## src/rtl/wb_pkg.sv

```systemverilog
// Shared types and constants for the integer writeback stage.
package wb_pkg;

    localparam int XLEN_DEFAULT = 64;
    localparam int REG_IDX_W    = 5;

    localparam logic [REG_IDX_W-1:0] ZERO_REG = 5'd0;

    typedef struct packed {
        logic [REG_IDX_W-1:0]    rd;
        logic [XLEN_DEFAULT-1:0] data;
    } wb_entry_t;

endpackage

```

## src/rtl/wb_fifo.sv

```systemverilog
// In-order result buffer: circular FIFO with count, full/empty flags and a
// per-slot occupancy vector plus slot rd indices for hazard compares.
module wb_fifo
    import wb_pkg::*;
#(
    parameter int  DEPTH   = 2,
    parameter type entry_t = wb_entry_t
) (
    input  logic                             clk_i,
    input  logic                             rst_i,
    input  logic                             push_i,
    input  entry_t                           din_i,
    input  logic                             pop_i,
    output entry_t                           head_o,
    output logic [DEPTH-1:0]                 vis_o,
    output logic [DEPTH-1:0][REG_IDX_W-1:0]  vis_rd_o,
    output logic [$clog2(DEPTH):0]           count_o,
    output logic                             full_o,
    output logic                             empty_o
);

    localparam int PW = $clog2(DEPTH);

    entry_t        mem_q [DEPTH];
    logic [PW-1:0] wr_ptr_q;
    logic [PW-1:0] rd_ptr_q;
    logic [PW:0]   count_q;
    logic [PW:0]   count_d;
    logic          do_push;
    logic          do_pop;

    assign full_o  = (count_q == (PW+1)'(DEPTH));
    assign empty_o = (count_q == '0);
    assign count_o = count_q;
    assign head_o  = mem_q[rd_ptr_q];
    assign do_push = push_i && !full_o;
    assign do_pop  = pop_i && !empty_o;

    always_comb begin
        count_d = count_q;
        if (do_push && !do_pop) begin
            count_d = count_q + (PW+1)'(1);
        end else if (do_pop && !do_push) begin
            count_d = count_q - (PW+1)'(1);
        end
    end

    // A slot is live when its distance from the read pointer is below count.
    always_comb begin
        vis_o    = '0;
        vis_rd_o = '0;
        for (int i = 0; i < DEPTH; i++) begin
            vis_o[i]    = ({1'b0, PW'(i) - rd_ptr_q} < count_q);
            vis_rd_o[i] = mem_q[i].rd;
        end
    end

    always_ff @(posedge clk_i) begin
        if (rst_i) begin
            wr_ptr_q <= '0;
            rd_ptr_q <= '0;
            count_q  <= '0;
        end else begin
            if (do_push) begin
                mem_q[wr_ptr_q] <= din_i;
                wr_ptr_q        <= wr_ptr_q + PW'(1);
            end
            if (do_pop) begin
                rd_ptr_q <= rd_ptr_q + PW'(1);
            end
            count_q <= count_d;
        end
    end

endmodule

```

## src/rtl/reg_writeback.sv

```systemverilog
// Writeback stage: buffers execute results, retires them into the 32-entry
// register file and serves decode reads. WB_BYPASS_EN forwards retiring data.
module reg_writeback
    import wb_pkg::*;
#(
    parameter int XLEN  = XLEN_DEFAULT,
    parameter int DEPTH = 2,
    parameter int CNT_W = 64
) (
    input  logic                     CLK,
    input  logic                     RST,
    input  logic                     in_valid,
    output logic                     in_ready,
    input  logic [4:0]               in_rd,
    input  logic [XLEN-1:0]          in_data,
    input  logic                     wb_stall,
    input  logic [4:0]               rs1_addr,
    input  logic [4:0]               rs2_addr,
    output logic [XLEN-1:0]          rs1_data,
    output logic [XLEN-1:0]          rs2_data,
    output logic                     rs1_pending,
    output logic                     rs2_pending,
    output logic [$clog2(DEPTH):0]   buf_count,
    output logic [CNT_W-1:0]         retire_count
);

    typedef struct packed {
        logic [REG_IDX_W-1:0] rd;
        logic [XLEN-1:0]      data;
    } entry_t;

    entry_t                          in_ent;
    entry_t                          head;
    logic [DEPTH-1:0]                vis;
    logic [DEPTH-1:0][REG_IDX_W-1:0] vis_rd;
    logic                            full;
    logic                            empty;
    logic                            push;
    logic                            retire;
    logic [XLEN-1:0]                 regs_q [32];
    logic [CNT_W-1:0]                retire_cnt_q;
    logic [CNT_W-1:0]                retire_cnt_d;

    // Handshake: a result transfers on any edge where in_valid && in_ready;
    // in_ready comes from the registered count only, so a full buffer refuses
    // a push even in a cycle where it retires.
    assign in_ready = !full;
    assign push     = in_valid && in_ready;
    assign retire   = !empty && !wb_stall;
    assign in_ent   = '{rd: in_rd, data: in_data};

    wb_fifo #(
        .DEPTH   (DEPTH),
        .entry_t (entry_t)
    ) u_fifo (
        .clk_i    (CLK),
        .rst_i    (RST),
        .push_i   (push),
        .din_i    (in_ent),
        .pop_i    (retire),
        .head_o   (head),
        .vis_o    (vis),
        .vis_rd_o (vis_rd),
        .count_o  (buf_count),
        .full_o   (full),
        .empty_o  (empty)
    );

    assign retire_cnt_d = retire_cnt_q + CNT_W'(retire);
    assign retire_count = retire_cnt_q;

    always_ff @(posedge CLK) begin
        if (RST) begin
            for (int i = 0; i < 32; i++) begin
                regs_q[i] <= '0;
            end
            retire_cnt_q <= '0;
        end else begin
            if (retire && head.rd != ZERO_REG) begin
                regs_q[head.rd] <= head.data;
            end
            retire_cnt_q <= retire_cnt_d;
        end
    end

    always_comb begin
        rs1_data = regs_q[rs1_addr];
        rs2_data = regs_q[rs2_addr];
`ifdef WB_BYPASS_EN
        if (retire && head.rd == rs1_addr) begin
            rs1_data = head.data;
        end
        if (retire && head.rd == rs2_addr) begin
            rs2_data = head.data;
        end
`endif
        if (rs1_addr == ZERO_REG) begin
            rs1_data = '0;
        end
        if (rs2_addr == ZERO_REG) begin
            rs2_data = '0;
        end
    end

    always_comb begin
        rs1_pending = 1'b0;
        rs2_pending = 1'b0;
        for (int i = 0; i < DEPTH; i++) begin
            if (vis[i] && vis_rd[i] == rs1_addr && rs1_addr != ZERO_REG) begin
                rs1_pending = 1'b1;
            end
            if (vis[i] && vis_rd[i] == rs2_addr && rs2_addr != ZERO_REG) begin
                rs2_pending = 1'b1;
            end
        end
    end

endmodule
```

## config.mk

```make
export PLATFORM = ihp-sg13g2
export DESIGN_NAME = reg_writeback
export DESIGN_NICKNAME = d
export VERILOG_FILES = /design/src/rtl/wb_pkg.sv /design/src/rtl/wb_fifo.sv /design/src/rtl/reg_writeback.sv
export SDC_FILE = /design/constraint.sdc
export NUM_CORES = 2
export LEC_CHECK = 0
export BUFFER_PORTS_ARGS = -buffer_cell sg13g2_buf_1
export CORE_MARGIN = 30
export CORE_UTILIZATION = 48
export CTS_BUF_LIST = sg13g2_buf_16
export DETAILED_ROUTE_END_ITERATION = 10
export PLACE_DENSITY_LB_ADDON = 0.12
export RECOVER_POWER = 100
export SYNTH_ARGS = -nofsm -noshare
export SYNTH_HDL_FRONTEND = slang
export SYNTH_SLANG_ARGS = --single-unit
```

## constraint.sdc

```tcl
create_clock -name CLK -period 3 [get_ports CLK]
set_input_delay 0.15 -clock CLK [delete_from_list [all_inputs] [get_ports CLK]]
set_output_delay 0.15 -clock CLK [all_outputs]
set_load 0.01 [all_outputs]
```

==> results.py <==
metrics = {
    "route": {
        "routed_wl_um": 660000,
        "via_per_inst": 6.97,
        "drt-pass1-iter-count": 5,
        "ant_nets": 0,
        "initialDrtViolationCount": 7762,
        "via_count": 102000,
        "detail_route.wl_per_cell_um": 45.1,
        "drc": 0,
    },
    "place": {
        "dpl.hpwl_um": 513000,
        "place_congestion": 0.501,
        "pre_cts_slack_ns": 0.301,
        "place_inst": 14100,
        "port_buffers": 279,
    },
    "cts": {
        "cts_max_level": 6,
        "clock_sinks": 2191,
        "numCtsBuffers": 355,
        "clkLatencyLatePin_ns": 0.48,
        "path_clk_slew_ns": 0.03,
        "post-cts-setup-buffer-count": 0,
        "cts_tree": "built",
        "cts_root_buf": "buf_16",
        "cts-resized-gates": 0,
        "cts_buffer_depth": 4,
    },
    "die": {
        "die_y_um": 757,
        "start_util_pct": 48.1,
        "core_mm2": 0.484,
        "ios": 280,
        "rows": 184,
        "dieArea_mm2": 0.573,
        "taps": 0,
        "fp.dieW_um": 757,
    },
    "yosys": {
        "synth_seq_cells": 2191,
        "syn_area_mm2": 0.233,
        "synth-warning-count": 1,
        "synth_top_area_cell": "dfrbpq_1",
        "yosysTopAreaCellShare_pct": 46.0,
        "synth_compound_area_share_pct": 10.6,
        "synth_comb_area_leader": "multiplexers",
        "synth_xor_area_share_pct": 0.305,
        "syn_inst": 11100,
        "yosys.area_share.simple_pct": 14.1,
        "ys.flop_type": "dfrbpq_1",
        "synth.area.top_cells": "dfrbpq_1, mux4_1, nand3b_1",
        "synthDistinctLibCells": 38,
        "syn_area_per_cell_um2": 21.0,
        "synth_common_cells": "dfrbpq_1, o21ai_1, nand3b_1",
        "synth.area.mux_share_pct": 20.4,
        "yosysMostFrequentCell": "dfrbpq_1",
        "ys_seq_area_share_pct": 46.0,
    },
    "setup_path": {
        "critPathRequiredTime_ns": 3.34,
        "rr_endpoint": "regs_q[2][32]$_SDFFCE_PN0P_",
        "regToRegSetupSlack_ns": 0.22,
        "critical_path_class": "reg2reg",
        "cp_max_fo": 8,
        "worst_ep_arrival_time_ns": 3.12,
        "worst_setup_path_start_kind": "flip-flop",
        "rr_worst_depth": 9,
        "endpoint_kind": "flip-flop",
    },
    "cells_and_area": {
        "multi_input_area_mm2": 0.106,
        "nFillCells": 25300,
        "fin_cells": 14600,
        "fin_nets": 14700,
        "area.sequential_mm2": 0.107,
        "area_growth_pct": 14.5,
        "drive_above_1_share_pct": 4.63,
    },
    "sta": {
        "timing.fmax_mhz": 359,
        "max_slew_margin_pct": 70.1,
        "hold_violations": 0,
        "drv_fanout": 4,
        "fin_skew_ns": 0.0170,
        "worst_slack_ns": 0.218,
        "final_max_slew_viol_count": 0,
        "setup_viol": 0,
        "rsz0062_at_grt": "no",
        "final.period_utilization_pct": 92.7,
        "fin_setup_tns_ns": 0,
        "period_minus_slack_ns": 2.78,
        "whs_ns": 0.237,
        "tightestPinTransition_ns": 0.749,
    },
    "global_routing": {
        "grt_use_total_pct": 14.2,
        "grt_pass1_wl_um": 916000,
        "antenna_found_initial": 18,
        "gr-total-overflow": 0,
        "grt_pass1_vias": 101000,
        "grt_start_max_net_pins": 17,
    },
    "power_and_ir_drop": {
        "p_int_uw": 63000,
        "power_frac_clock_pct": 37.6,
        "seqPwrFrac_pct": 52.6,
        "power.density_mw_per_mm2": 291,
        "p_sw_uw": 14700,
        "ir_drop_uv": 11000,
        "p_comb_share_pct": 9.7,
        "p_leak_uw": 15.2,
        "switching_share_pct": 18.9,
    },
    "min_path": {
        "hold_class": "in2reg",
        "hold_depth": 3,
        "hold_path_end": "u_fifo.mem_q[0][43]$_DFFE_PP_",
        "min_from": "in_data[43]",
    },
    "status": {
        "run_status": "finished with violations",
        "failed_checks": "fanout limit",
    },
    "flow_run": {
        "cap_violations": 0,
    },
}
-- power groups by stage --
stage / Combinational, µW / Sequential, µW / Clock, µW
after CTS: 7480 / 41000 / 29200
after floorplan: 5550 / 41100 / 0
after detailed placement: 7390 / 41300 / 0
final: 7560 / 41000 / 29300
after global placement: 7340 / 41300 / 0
after global routing: 8060 / 41000 / 30300
-- layer usage --
metal / vias to the layer above / GRT usage (%) / routed length (µm) / share of wire [%]
Metal1: 48400 / - / - / -
Metal2: 49800 / 32.4 / 316000 / 48
Metal3: 3603 / 24.3 / 311000 / 47
Metal4: 79 / 0.675 / 31900 / 4.8
Metal5: - / 0 / 597 / 0.091
-- state kept, by name, indices dropped and copies added, names as in the netlist, named ones only --
register / cells
regs_q: 1984
u_fifo.mem_q: 138
retire_count: 64
u_fifo.count_o: 2
u_fifo.rd_ptr_q: 1
u_fifo.wr_ptr_q: 1
-- cell usage in the layout, fill, tap and decap left out, drive strengths merged, types with 56 or more instances in the layout --
master       instances
tiehi             2191
nand2b             399
nor2b              360
nor2               192
nor3                56
mux2               822
buf               2764
a221oi             142
dlygate4sd3         73
o21ai             2031
dfrbpq            2191
a22oi              206
nand3b            1546
mux4               859
nand2              342
a21oi              129
a21o                69
-- worst max-delay path, stage by stage (launching register included) --
cell	delay (ns)
dfrbpq_1	0.23
buf_1	0.16
buf_1	0.15
or2_1	0.13
o21ai_1	0.36
nand4_1	0.50
buf_1	0.36
buf_1	0.36
buf_1	0.25
o21ai_1	0.13
-- final cells by class --
class	instances	share of cell area [%]
tie cells	2191	5.96
repair buffers	2436	7.33
inverters	29	0.0591
diodes	11	0.0224
clock inverters	1	0.00204
clock buffers	401	6.81
multi-input cells	7366	39.6
flip-flops and latches	2191	40.2
-- per-stage QoR --
step                cell area, µm²  util [%]  power (µW)
floorplan                   249000         -       46600
global placement            248000      51.3       48600
detailed placement          248000      51.3       48700
CTS                         268000      55.3       77600
global route                267000      55.1       79400
finish                      267000      55.1       77800
-- worst max-delay path by stage --
stage	endpoint	cells past startpoint
CTS	rs1_data[19]	9
global placement	rs1_data[19]	9
global route	regs_q[27][39]$_SDFFCE_PN0P_	10
detailed placement	rs1_data[19]	9
finish	regs_q[2][32]$_SDFFCE_PN0P_	9
floorplan	regs_q[24][13]$_SDFFCE_PN0P_	12
-- cell families after synthesis --
family                    after synthesis
and+or+nand+nor                      3059
other                                   1
muxes                                1681
xor gates and xnor gates               49
AOI/OAI and AO/OA                    2577
buffers and inverters                1530
DFF                                  2191
-- what timing repair did --
item / 4_1_cts / 5_1_grt
hold buffers: 73 / 0
hold endpoints to repair: 141 / 0
endpoints found under the setup margin: 0 / 0
No activity file was read; power rests on OpenSTA's default activity.
